[src/rtl/inport_ctrl_if.sv]
// Channel-side and CPU-side signal bundle of the input-port controller.
// The controller uses the slave modport; the producer/control side uses master.
interface inport_ctrl_if #(
   parameter int WIDTH    = 32,
   parameter int CHANNELS = 4
);
   localparam int SW = (CHANNELS > 1) ? $clog2(CHANNELS) : 1;

   logic [CHANNELS*WIDTH-1:0] ext_data;
   logic [CHANNELS-1:0]       ext_valid;
   logic [CHANNELS-1:0]       ext_ready;
   logic [SW-1:0]             sel;
   logic                      InPortout;
   logic [WIDTH-1:0]          bus_out;

   modport master (
      output ext_data, ext_valid, sel, InPortout,
      input  ext_ready, bus_out
   );

   modport slave (
      input  ext_data, ext_valid, sel, InPortout,
      output ext_ready, bus_out
   );
endinterface

[src/rtl/inport_ctrl.sv]
// Input-port controller: per-channel FIFOs (or legacy single registers) feeding
// the datapath bus mux whenever the control unit strobes an In-instruction.
module inport_ctrl #(
   parameter int WIDTH    = 32,
   parameter int CHANNELS = 4,
   parameter int DEPTH    = 4,
   parameter int LATCH    = 0
) (
   input  logic                clk,
   input  logic                clr,
   inport_ctrl_if.slave        bus,
   output logic [CHANNELS-1:0] avail,
   output logic [CHANNELS-1:0] underflow,
   input  logic                clr_flags,
   input  logic [CHANNELS-1:0] irq_en,
   output logic                irq
);
   localparam int SW = (CHANNELS > 1) ? $clog2(CHANNELS) : 1;
   localparam int PW = (DEPTH > 1) ? $clog2(DEPTH) : 1;
   localparam int CW = $clog2(DEPTH + 1);
   localparam logic [CW-1:0] FULL_C  = CW'(DEPTH);
   localparam logic [CW-1:0] ONE_C   = CW'(1);
   localparam logic [PW-1:0] PSTEP_C = PW'(1);

   logic [WIDTH-1:0]    mem_r       [CHANNELS][DEPTH];
   logic [PW-1:0]       wptr_r      [CHANNELS];
   logic [PW-1:0]       rptr_r      [CHANNELS];
   logic [CW-1:0]       count_r     [CHANNELS];
   logic [CW-1:0]       count_nxt_s [CHANNELS];
   logic [CHANNELS-1:0] underflow_r;
   logic [CHANNELS-1:0] push_s;
   logic [CHANNELS-1:0] pop_s;
   logic [CHANNELS-1:0] under_s;
   logic [CHANNELS-1:0] ready_s;
   logic [CHANNELS-1:0] avail_s;
   logic [WIDTH-1:0]    bus_out_s;
   logic                irq_r;

   // Per-channel request decode and first-word-fall-through read mux
   always_comb begin
      bus_out_s = {WIDTH{1'b0}};
      for (int i = 0; i < CHANNELS; i++) begin
         avail_s[i] = (count_r[i] != {CW{1'b0}});
         ready_s[i] = (LATCH != 0) ? 1'b1 : (count_r[i] != FULL_C);
         push_s[i]  = bus.ext_valid[i] & ready_s[i];
         // sel values outside 0..CHANNELS-1 match no channel and read as empty
         pop_s[i]   = bus.InPortout & (bus.sel == SW'(i)) & avail_s[i];
         under_s[i] = bus.InPortout & (bus.sel == SW'(i)) & ~avail_s[i];
         bus_out_s  = bus_out_s | (pop_s[i] ? mem_r[i][rptr_r[i]] : {WIDTH{1'b0}});
      end
   end

   // Occupancy update; in legacy mode the count only records "written since reset"
   always_comb begin
      for (int i = 0; i < CHANNELS; i++) begin
         count_nxt_s[i] = count_r[i];
         if (LATCH != 0) begin
            count_nxt_s[i] = (push_s[i] | avail_s[i]) ? ONE_C : {CW{1'b0}};
         end else begin
            case ({push_s[i], pop_s[i]})
               2'b10:   count_nxt_s[i] = count_r[i] + ONE_C;
               2'b01:   count_nxt_s[i] = count_r[i] - ONE_C;
               default: count_nxt_s[i] = count_r[i];
            endcase
         end
      end
   end

   // Channel storage, pointers, occupancy and sticky underflow flags
   always_ff @(posedge clk or negedge clr) begin
      if (!clr) begin
         for (int i = 0; i < CHANNELS; i++) begin
            wptr_r[i]  <= {PW{1'b0}};
            rptr_r[i]  <= {PW{1'b0}};
            count_r[i] <= {CW{1'b0}};
            for (int j = 0; j < DEPTH; j++) begin
               mem_r[i][j] <= {WIDTH{1'b0}};
            end
         end
         underflow_r <= {CHANNELS{1'b0}};
      end else begin
         for (int i = 0; i < CHANNELS; i++) begin
            if (push_s[i]) begin
               mem_r[i][wptr_r[i]] <= bus.ext_data[i*WIDTH +: WIDTH];
               if (LATCH == 0) begin
                  wptr_r[i] <= wptr_r[i] + PSTEP_C;
               end
            end
            if (pop_s[i] && (LATCH == 0)) begin
               rptr_r[i] <= rptr_r[i] + PSTEP_C;
            end
            count_r[i] <= count_nxt_s[i];
         end
         // A same-edge underflow event wins over the clear
         underflow_r <= under_s | (underflow_r & ~{CHANNELS{clr_flags}});
      end
   end

   // Data-pending interrupt, one edge behind avail
   always_ff @(posedge clk or negedge clr) begin
      if (!clr) begin
         irq_r <= 1'b0;
      end else begin
         irq_r <= |(avail_s & irq_en);
      end
   end

   assign bus.ext_ready = ready_s;
   assign bus.bus_out   = bus_out_s;
   assign avail         = avail_s;
   assign underflow     = underflow_r;
   assign irq           = irq_r;
endmodule

[src/flat_wrapper.sv]
// flat-port wrapper written by rule: the top's interface ports become plain ports
module inport_ctrl_flat 
#(
   parameter int WIDTH    = 32,
   parameter int CHANNELS = 4,
   parameter int DEPTH    = 4,
   parameter int LATCH    = 0
)
  (clk, clr, avail, underflow, clr_flags, irq_en, irq, bus_ext_data, bus_ext_valid, bus_sel, bus_InPortout, bus_ext_ready, bus_bus_out);
  inport_ctrl_if #(.WIDTH(WIDTH), .CHANNELS(CHANNELS)) bus_i ();
  input  logic clk;
  input  logic clr;
  output logic [CHANNELS-1:0] avail;
  output logic [CHANNELS-1:0] underflow;
  input  logic clr_flags;
  input  logic [CHANNELS-1:0] irq_en;
  output logic irq;
  input wire logic [$bits(bus_i.ext_data)-1:0] bus_ext_data;
  input wire logic [$bits(bus_i.ext_valid)-1:0] bus_ext_valid;
  input wire logic [$bits(bus_i.sel)-1:0] bus_sel;
  input wire logic [$bits(bus_i.InPortout)-1:0] bus_InPortout;
  output wire logic [$bits(bus_i.ext_ready)-1:0] bus_ext_ready;
  output wire logic [$bits(bus_i.bus_out)-1:0] bus_bus_out;
  assign bus_i.ext_data = bus_ext_data;
  assign bus_i.ext_valid = bus_ext_valid;
  assign bus_i.sel = bus_sel;
  assign bus_i.InPortout = bus_InPortout;
  assign bus_ext_ready = bus_i.ext_ready;
  assign bus_bus_out = bus_i.bus_out;
  inport_ctrl #(.WIDTH(WIDTH), .CHANNELS(CHANNELS), .DEPTH(DEPTH), .LATCH(LATCH)) u_core (.clk(clk), .clr(clr), .bus(bus_i), .avail(avail), .underflow(underflow), .clr_flags(clr_flags), .irq_en(irq_en), .irq(irq));
endmodule
[config.mk]
export PLATFORM = ihp-sg13g2
export DESIGN_NAME = inport_ctrl_flat
export DESIGN_NICKNAME = d
export VERILOG_FILES = /design/src/rtl/inport_ctrl_if.sv /design/src/rtl/inport_ctrl.sv /design/src/flat_wrapper.sv
export SDC_FILE = /design/constraint.sdc
export NUM_CORES = 1
export LEC_CHECK = 0
export BUFFER_PORTS_ARGS = -buffer_cell sg13g2_buf_4
export CAP_MARGIN = 40
export CORE_MARGIN = 24
export CORE_UTILIZATION = 60
export CTS_BUF_LIST = sg13g2_buf_4 sg13g2_buf_8 sg13g2_buf_16
export DETAILED_ROUTE_END_ITERATION = 10
export PLACE_DENSITY = 0.83
export SLEW_MARGIN = 30
export SYNTH_ARGS = -nofsm -noshare
export SYNTH_HDL_FRONTEND = slang
export SYNTH_SLANG_ARGS = --single-unit
[constraint.sdc]
create_clock -name clk -period 1.4 [get_ports clk]
set_input_delay 0.28 -clock clk [delete_from_list [all_inputs] [get_ports clk]]
set_output_delay 0.28 -clock clk [all_outputs]
set_load 0.03 [all_outputs]
==> flow_summary_export.csv, run 1 <==
group,metric,value,unit
outcome,status,"complete, but fails checks",
outcome,violations,"max-fanout violations, negative setup slack",
pwr,power,70.6,mW
worst_setup_path,slowest_delay,0.23,ns
drt,vias,15500,
drt,avgRoutedWirePerCell,44.5,µm
clocking,cts_tree,"built",
synth,ys_warn_count,1,
worst_setup_path,ff2ff_path_depth,7,
global_route,grt_usage,0.111,
die,die_h,326,µm
worst_hold_path,min_path_cells,3,
worst_setup_path,critPathLaunchType,"flip-flop",
global_route,grt_pass1_vias,16700,
synth,post-synth-top-count-cell,"dfrbpq_1",
synth,synth_cell_types,34,
synth,synth_top_area_share,0.574,
worst_setup_path,crit_top_cell,"buf_4",
timing,rsz0062_at_grt,"yes",
pwr,power_leakage,1960,nW
timing,fmax,583,MHz
timing,final-setup-viol-count,32,
placement,dp_slack,-0.0788,ns
worst_setup_path,arrival,1.44,ns
synth,synth_area,0.0465,mm²
pwr,p_per_area,1280,mW/mm²
die,boundaryPins,187,
placement,dp.cells,1953,
job,cap_violations,0,
drt,remaining_drc_errors,0,
clocking,clock-sinks,545,
cells_and_area,fill_cells,2684,
placement,dp_hpwl,67200,µm
die,initial_core_util,0.606,
synth,synth.largest_area_cell,"dfrbpq_1",
die,dieArea,0.107,mm²
timing,hold_violations,0,
placement,port_buffers,186,
worst_setup_path,path_cells,"buf_4 -> buf_8 -> mux4_1 -> a22oi_1 -> nand2_1 -> buf_4",
synth,dominantRegCellSynth,"dfrbpq_1",
clocking,insertion_delay,0.32,ns
drt,vias_per_cell,7.44,
worst_setup_path,cp-end-kind,"output pin",
synth,syn_avg_cell_area,29.6,µm²
timing,drv_fanout,1,
worst_hold_path,min-delay-start,"irq_en[3]",
drt,drtIter0Drc,892,
timing,fin_crit_sh,1.23,
timing,slew_headroom,0.891,
drt,ant_nets,0,
cells_and_area,area_growth_syn_to_layout,18.8,%
worst_setup_path,cp_slowest_cell,"mux4_1",
clocking,cts_root_buffer,"buf_16",
placement,gp_congestion,0.502,
clocking,cts_buffers,86,
clocking,cts_max_path_buffers,3,
clocking,htreeDepth,4,
cells_and_area,drive_above_1_share,0.252,
die,die_w,326,µm
synth,syn_nets,1712,
timing,min_period,1.72,ns
worst_setup_path,rr_startpoint,"u_core.count_r[2]",
global_route,antenna_found_initial,0,
synth,ys_ff_latch,545,
clocking,path_clk_slew,0.03,ns
worst_setup_path,crit_type,"flip-flop to output pin",
timing,hold_ws,0.158,ns
die,tap_cells,0,
synth,synth_area_leaders,"dfrbpq_1 (57%), mux2_1 (20%), mux4_1 (10%)",
worst_setup_path,rr_endpoint,"u_core.mem_r[100]",
cells_and_area,instances_no_fill,2079,
pwr,ir_worst_vdd,0.0156,V
drt,metal4WireLength,2720,µm
drt,dr.pass1.iters,4,
die,core_area,0.0768,mm²
worst_setup_path,reg2reg_slack,0.07,ns
worst_setup_path,crit_fanout,5,
timing,clock_skew,0.00597,ns
worst_hold_path,hold_class,"input port to flip-flop",
drt,wl_metal2,50300,µm
worst_hold_path,min_to,"u_core.irq",
global_route,grt_max_degree,17,
drt,wl_metal3,39400,µm
timing,slew_violations,0,
drt,routed_wl,92400,µm
global_route,grt_first_pass_wirelength,136000,µm
synth,synthCells,1570,
timing,finalWorstSetupSlack,-0.315,ns
global_route,gr-total-overflow,0,
timing,worst_slew_pin_slew,0.273,ns
synth,synth_common_cells,"dfrbpq_1 (545), mux2_1 (514), mux4_1 (128)",
die,rows,73,
worst_setup_path,worstPathRequired,1.12,ns
cells_and_area,insertedDiodeCount,0,
cells_and_area,nets,2210,
synth,yosysSeqAreaShare,0.574,
[repair_timing]
item                                    CTS  global route
resized for setup                        58            31
hold buffers                              0             0
setup buffers                            12            20
endpoints found under the setup margin   32            72
pin swaps                                35            38
[sequential cells by signal, summed over array words and instances, names as in the netlist]
| register | flops |
|---|---|
| u_core.mem_r | 512 |
| u_core.irq | 1 |
| u_core.count_r | 12 |
| u_core.underflow | 4 |
| u_core.rptr_r | 8 |
| u_core.wptr_r | 8 |
[per-stage QoR]
stage               utilization  setup TNS (ns)  area [µm²]
CTS                       0.715           -9.70       54900
floorplan                     -               0       46500
global placement          0.650           -1.24       50000
finish                    0.720           -8.14       55300
detailed placement        0.651           -1.42       50000
global route              0.720          -11.67       55300
[how the worst max path moves through the flow]
stage	cells past startpoint	to	slack, ns	startpoint
CTS	6	bus_bus_out[25]	-0.37	u_core.rptr_r[4]
detailed placement	9	bus_bus_out[6]	-0.08	bus_sel[0]
floorplan	8	bus_bus_out[14]	0.07	u_core.count_r[3]
global route	7	bus_bus_out[3]	-0.42	u_core.rptr_r[6]
finish	6	bus_bus_out[6]	-0.32	u_core.rptr_r[4]
global placement	8	bus_bus_out[3]	-0.09	bus_sel[1]
[cell usage in the layout, fill, tap and decap left out]
cell type,Yosys,layout
a21oi_2,4,4
nor4_1,1,1
a21o_1,5,5
nand3b_1,6,6
buf_8,53,73
buf_1,18,167
nand3_1,11,11
inv_1,14,15
dfrbpq_1,545,539
nor3_1,8,7
nor2b_1,6,5
xor2_1,4,4
nand2_2,0,19
xnor2_1,17,17
and4_1,3,3
a221oi_1,2,2
dfrbpq_2,0,6
and3_2,0,1
a22oi_1,66,66
nand2_1,44,25
nor2_1,4,4
and2_1,3,3
nor3_2,4,5
a21oi_1,8,8
buf_4,18,214
mux2_1,514,514
nor2_2,4,4
o21ai_1,11,11
mux4_1,128,128
inv_2,1,1
or3_1,4,4
and3_1,4,3
nand2b_1,5,5
nor2b_2,2,3
buf_16,29,111
buf_2,22,83
or2_1,2,2
[worst max-delay path: cells and delay by family (launching register included)]
| family | cells | cell delay, ns |
|---|---|---|
| flip-flops | 1 | 0.21 |
| multiplexers | 1 | 0.23 |
| AND/OR/NAND/NOR | 1 | 0.10 |
| AO/OA/AOI/OAI | 1 | 0.19 |
| buffers and inverters | 3 | 0.38 |
[report_power, final]
group | switching (mW) | internal (mW)
logic | 7.95 | 12.8
registers | 3.04 | 31.9
clock network | 4.80 | 10.2
[area by class of cell]
| class | instances | area (µm²) | share of cell area |
|---|---|---|---|
| Sequential cell | 545 | 26700 | 0.483 |
| Multi-Input combinational cell | 870 | 16700 | 0.301 |
| Timing Repair Buffer | 550 | 7380 | 0.134 |
| Clock buffer | 98 | 4450 | 0.0804 |
| Inverter | 15 | 83.5 | 0.00151 |
| Clock inverter | 1 | 5.44 | 0.0000985 |
[layer usage]
layer / up-vias / track usage / part of all wire
Metal1: 7465 / - / -
Metal2: 7631 / 0.285 / 0.54
Metal3: 368 / 0.170 / 0.43
Metal4: 0 / 0.00195 / 0.029
Metal5: - / 0 / 0
[kinds of logic (layout without fill, tap and decap cells)]
family / after synthesis / in the layout / share of synthesized area
simple gates: 111 / 111 / 0.0222
flops: 545 / 545 / 0.574
xor+xnor: 21 / 21 / 0.00655
mux: 642 / 642 / 0.305
compound gates: 96 / 96 / 0.0223
buf+inv: 155 / 664 / 0.0697
Power figures use the tool's default switching activity.
==> run 2, diff against run 1 <==
--- a/config.mk
+++ b/config.mk
@@ -7,7 +7,7 @@
 export LEC_CHECK = 0
 export BUFFER_PORTS_ARGS = -buffer_cell sg13g2_buf_4
 export CAP_MARGIN = 40
-export CORE_MARGIN = 24
+export CORE_MARGIN = 25
 export CORE_UTILIZATION = 60
 export CTS_BUF_LIST = sg13g2_buf_4 sg13g2_buf_8 sg13g2_buf_16
 export DETAILED_ROUTE_END_ITERATION = 10
==> run 2 against run 1 <==
Compared with the run above:
- the run still ends with max-fanout violations, negative setup slack unresolved
- core utilization barely moved
- die area rose by 1.2%
- final area decreased by 0.14%
- register-to-register slack worse by 0.04 ns
- critical path type unchanged
==> flow_summary_export.csv, run 2 (same netlist as run 1, synthesis figures left out) <==
group,metric,value,unit
timing,rsz0062_at_grt,"yes",
cells_and_area,nets,2201,
die,die_w,328,µm
outcome,violations,"max-fanout violations, negative setup slack",
timing,min_period,1.69,ns
clocking,htreeDepth,4,
clocking,clock-sinks,545,
pwr,power_leakage,1940,nW
timing,clock_skew,0.00702,ns
timing,final-setup-viol-count,32,
clocking,path_clk_slew,0.02,ns
cells_and_area,mostFrequentLayoutCell,"dfrbpq_1",
cells_and_area,insertedDiodeCount,0,
timing,fmax,592,MHz
global_route,antenna_found_initial,0,
timing,slew_violations,0,
drt,avgRoutedWirePerCell,44.1,µm
drt,dr.pass1.iters,5,
cells_and_area,reg.largest.list,"u_core.mem_r x512, u_core.count_r x12",
die,tap_cells,0,
global_route,grt_max_degree,17,
worst_setup_path,arrival,1.41,ns
clocking,cts_root_buffer,"buf_16",
cells_and_area,area_growth_syn_to_layout,18.7,%
global_route,gr-total-overflow,0,
worst_setup_path,path_buf_inv,4,
placement,port_buffers,186,
worst_setup_path,crit_top_cell,"buf_4",
worst_setup_path,crit_type,"flip-flop to output pin",
placement,gp_congestion,0.502,
cells_and_area,mostFrequentLayoutCells,"dfrbpq_1 (542), mux2_1 (514), buf_4 (212)",
pwr,p_per_area,1280,mW/mm²
cells_and_area,regMostFlops,"u_core.mem_r",
worst_hold_path,hold_class,"input port to flip-flop",
die,dieArea,0.108,mm²
drt,drtIter0Drc,955,
drt,ant_nets,0,
clocking,hold_buffers,0,
clocking,cts_buffers,86,
placement,dp_hpwl,67300,µm
die,rows,73,
drt,remaining_drc_errors,0,
clocking,cts_max_path_buffers,3,
job,cap_violations,0,
pwr,ir_worst_vdd,0.0170,V
placement,dp.cells,1948,
cells_and_area,fin_util,0.720,
worst_setup_path,slowest_delay,0.26,ns
die,boundaryPins,187,
clocking,insertion_delay,0.32,ns
die,die_h,328,µm
cells_and_area,instances_no_fill,2070,
worst_setup_path,worstPathRequired,1.12,ns
worst_setup_path,critPathLaunchType,"flip-flop",
die,initial_core_util,0.607,
timing,fin_crit_sh,1.21,
worst_setup_path,rr_startpoint,"u_core.count_r[6]",
drt,vias,15200,
drt,routed_wl,91300,µm
timing,slew_headroom,0.889,
worst_setup_path,cp-end-kind,"output pin",
timing,hold_violations,0,
cells_and_area,largest_register_ffs,512,
worst_setup_path,crit_fanout,7,
placement,dp_slack,-0.0727,ns
outcome,status,"complete, but fails checks",
worst_setup_path,cp-startpoint,"u_core.rptr_r[4]",
global_route,grt_first_pass_wirelength,135000,µm
timing,worst_slew_pin_slew,0.279,ns
worst_setup_path,cpLargestDelayFamily,"buffers and inverters",
timing,finalWorstSetupSlack,-0.290,ns
worst_setup_path,path_cells,"buf_8 -> buf_16 -> mux4_1 -> a22oi_1 -> nand2_2 -> buf_4 -> buf_4",
cells_and_area,drive_above_1_share,0.247,
die,core_area,0.0767,mm²
worst_setup_path,cp_slowest_cell,"dfrbpq_2",
global_route,grt_pass1_vias,16700,
timing,drv_fanout,1,
global_route,grt_usage,0.109,
clocking,cts_tree,"built",
drt,vias_per_cell,7.35,
worst_hold_path,min-delay-start,"bus_ext_data[110]",
[run 2: cell count changes in the layout (fill, tap and decap cells not counted), sizes merged]
| cell | change |
|---|---|
| buf | -9 |
[run 2: stage by stage]
step,TNS [ns],area [µm²],power [mW],hold WS [ns]
after floorplan,0,46500,48.9,0.298
after global placement,-0.624,49900,53.6,0.282
after detailed placement,-1.26,49900,54.1,0.296
after CTS,-9.37,54800,69.9,0.100
after global routing,-11.32,55200,72.8,0.105
final,-7.82,55200,70.5,0.162
[run 2: cell type report]
class                   count  area, µm²
flip-flops and latches    545      26700
fillers                  2736      21500
multi-input cells         870      16700
repair buffers            541       7280
clock buffers              98       4450
inverters                  15       83.5
clock inverters             1       5.44
[run 2: where the power goes]
group          internal (mW)  switching, mW
logic                   12.7           7.91
registers               31.8           2.99
clock network           10.2           4.87
total                   54.7           15.8
[run 2: worst paths after layout]
path	end	slack, ns	cells past startpoint
hold reg to reg	u_core.underflow[1]	0.31	2
setup / recovery	bus_bus_out[24]	-0.29	7
max in group asynchronous	u_core.mem_r[154]	0.41	5
hold / removal	u_core.mem_r[78]	0.16	2
setup reg to reg	u_core.mem_r[349]	0.03	7
min in group asynchronous	u_core.mem_r[72]	0.34	2
[run 2: timing repair]
item | CTS | global route
endpoints found under the setup margin | 33 | 80
resized for setup | 56 | 39
setup buffers | 12 | 13
hold endpoints to repair | 0 | 0
gates cloned | 0 | 0
pin swaps | 34 | 38
[run 2: per-layer routing]
layer,routed length (µm),GRT usage,vias up
Metal2,48800,0.271,7500
Metal3,40100,0.172,271
Metal4,2290,0.00106,2
Metal1,-,-,7436
Metal5,5,0,-
[run 2: worst register-to-register path: cells and delay by family, from the launching register on]
| kind | cells | stage delay, ns |
|---|---|---|
| flops | 1 | 0.17 |
| simple gates | 2 | 0.30 |
| compound gates | 1 | 0.16 |
| buf+inv | 3 | 0.39 |
| mux | 1 | 0.21 |
==> run 3, diff against run 2 <==
==> constraint.sdc (replaced) <==
create_clock -name clk -period 1.4 [get_ports clk]
set_input_delay 0.28 -clock clk [delete_from_list [all_inputs] [get_ports clk]]
set_output_delay 0.28 -clock clk [all_outputs]
set_load 0.02 [all_outputs]
==> run 3 against run 2 <==
Compared with the run above:
- the run still ends with max-fanout violations, negative setup slack unresolved
- hold slack worse by 0.0047 ns
- wire length down 1.7%
- clock power about the same
- power down 0.45%
- clock-buffer cell count unchanged
- first-iteration DRC count up 5.7%
- global-route usage down 0.17 points
- die area unchanged
- non-clock buffer count up 17
- largest power group unchanged
==> flow_summary_export.csv, run 3 (same netlist as run 1, synthesis figures left out) <==
group,metric,value,unit
job,cap_violations,0,
worst_setup_path,crit_fanout,8,
clocking,clock-sinks,545,
die,rows,73,
timing,rsz0062_at_grt,"yes",
drt,vias_per_cell,7.27,
placement,dp.cells,1944,
cells_and_area,final_cell_area,0.0554,mm²
drt,ant_nets,0,
worst_setup_path,critPathLaunchType,"flip-flop",
cells_and_area,reg.largest.list,"u_core.mem_r x512, u_core.count_r x12",
pwr,power_leakage,1940,nW
pwr,p_per_area,1270,mW/mm²
timing,hold_violations,0,
cells_and_area,fill_cells,2724,
global_route,grt_first_pass_wirelength,133000,µm
timing,setup_tns,-8.86,ns
clocking,hold_buffers,0,
clocking,path_clk_slew,0.03,ns
cells_and_area,largest_register_ffs,512,
timing,fmax,571,MHz
placement,dp_slack,-0.123,ns
timing,clock_skew,0.00792,ns
drt,drtIter0Drc,1009,
worst_setup_path,slowest_delay,0.23,ns
cells_and_area,insertedDiodeCount,0,
cells_and_area,area_growth_syn_to_layout,19.1,%
drt,dr.pass1.iters,5,
worst_hold_path,hold_class,"input port to flip-flop",
die,die_w,328,µm
timing,drv_fanout,1,
drt,wl_metal2,48100,µm
timing,final-setup-viol-count,32,
die,tap_cells,0,
cells_and_area,drive_above_1_share,0.255,
drt,remaining_drc_errors,0,
worst_setup_path,cp-end-kind,"output pin",
global_route,grt_usage,0.107,
die,initial_core_util,0.607,
die,core_area,0.0767,mm²
placement,dp_hpwl,67200,µm
drt,metal4WireLength,2320,µm
global_route,antenna_found_initial,0,
clocking,insertion_delay,0.33,ns
clocking,cts_max_path_buffers,3,
worst_setup_path,crit_top_cell,"buf_8",
drt,wl_metal3,39300,µm
timing,finalWorstSetupSlack,-0.352,ns
placement,place_area,0.0499,mm²
drt,vias,15200,
drt,avgRoutedWirePerCell,43.0,µm
worst_setup_path,arrival,1.47,ns
worst_setup_path,reg2reg_slack,0.08,ns
global_route,grt_max_degree,17,
die,dieArea,0.108,mm²
placement,port_buffers,186,
cells_and_area,mostFrequentLayoutCell,"dfrbpq_1",
timing,slew_headroom,0.893,
cells_and_area,mostFrequentLayoutCells,"dfrbpq_1 (540), mux2_1 (514), buf_4 (208)",
clocking,cts_tree,"built",
pwr,power,70.2,mW
worst_setup_path,worstPathRequired,1.12,ns
timing,fin_crit_sh,1.25,
worst_setup_path,path_cells,"or3_1 -> nor2b_2 -> buf_8 -> buf_4 -> a22oi_1 -> nand2_2 -> buf_8",
clocking,cts_buffers,86,
clocking,htreeDepth,4,
timing,min_period,1.75,ns
drt,routed_wl,89700,µm
pwr,ir_worst_vdd,0.0171,V
timing,worst_slew_pin_slew,0.268,ns
die,die_h,328,µm
worst_setup_path,cp_slowest_cell,"a22oi_1",
outcome,status,"complete, but fails checks",
global_route,grt_pass1_vias,16600,
clocking,cts_root_buffer,"buf_16",
timing,slew_violations,0,
die,boundaryPins,187,
cells_and_area,regMostFlops,"u_core.mem_r",
global_route,gr-total-overflow,0,
cells_and_area,instances_no_fill,2087,
placement,gp_congestion,0.502,
cells_and_area,nets,2218,
worst_setup_path,crit_type,"flip-flop to output pin",
outcome,violations,"max-fanout violations, negative setup slack",
## run 3: worst paths after layout
path / start / to / cells after the start
hold / removal: bus_ext_data[67] / u_core.mem_r[131] / 2
hold reg to reg: u_core.underflow[1] / u_core.underflow[1] / 2
min in group asynchronous: clr / u_core.mem_r[130] / 2
setup reg to reg: u_core.count_r[0] / u_core.wptr_r[0] / 11
max in group asynchronous: clr / u_core.mem_r[422] / 4
setup / recovery: u_core.count_r[7] / bus_bus_out[23] / 7
## run 3: timing repair
item,CTS,global route
endpoints found under the setup margin,32,188
cloned,0,0
hold endpoints to repair,0,0
pin swaps,42,33
setup buffers,14,35
resized for setup,62,40
## run 3: per-stage QoR
step                hold slack (ns)  utilization
global route                  0.101        0.722
floorplan                     0.298            -
CTS                          0.0891        0.716
detailed placement            0.290        0.651
finish                        0.157        0.722
global placement              0.279        0.651
## run 3: worst max-delay path, delay by kind of cell (launching register included)
kind / cells / cell delay, ns
flops: 1 / 0.17
compound gates: 1 / 0.23
simple gates: 3 / 0.45
buf+inv: 3 / 0.31
## run 3: cell type report
| type | instances | area, µm² | share of cell area |
|---|---|---|---|
| flip-flops and latches | 545 | 26700 | 0.482 |
| multi-input cells | 870 | 16700 | 0.301 |
| repair buffers | 558 | 7480 | 0.135 |
| clock buffers | 98 | 4450 | 0.0802 |
| inverters | 15 | 83.5 | 0.00151 |
| clock inverters | 1 | 5.44 | 0.0000982 |
## run 3: report_power, final
group	switching (mW)	internal, mW	total [mW]
Sequential	2.92	31.8	34.8
Combinational	7.67	12.8	20.5
Clock	4.80	10.2	15.0
Total	15.4	54.8	70.2
## run 3: routing by layer
metal / GRT usage / part of all wire / vias up
Metal5: 0 / 0.00043 / -
Metal4: 0.00114 / 0.026 / 4
Metal3: 0.168 / 0.44 / 280
Metal2: 0.268 / 0.54 / 7423
Metal1: - / - / 7456
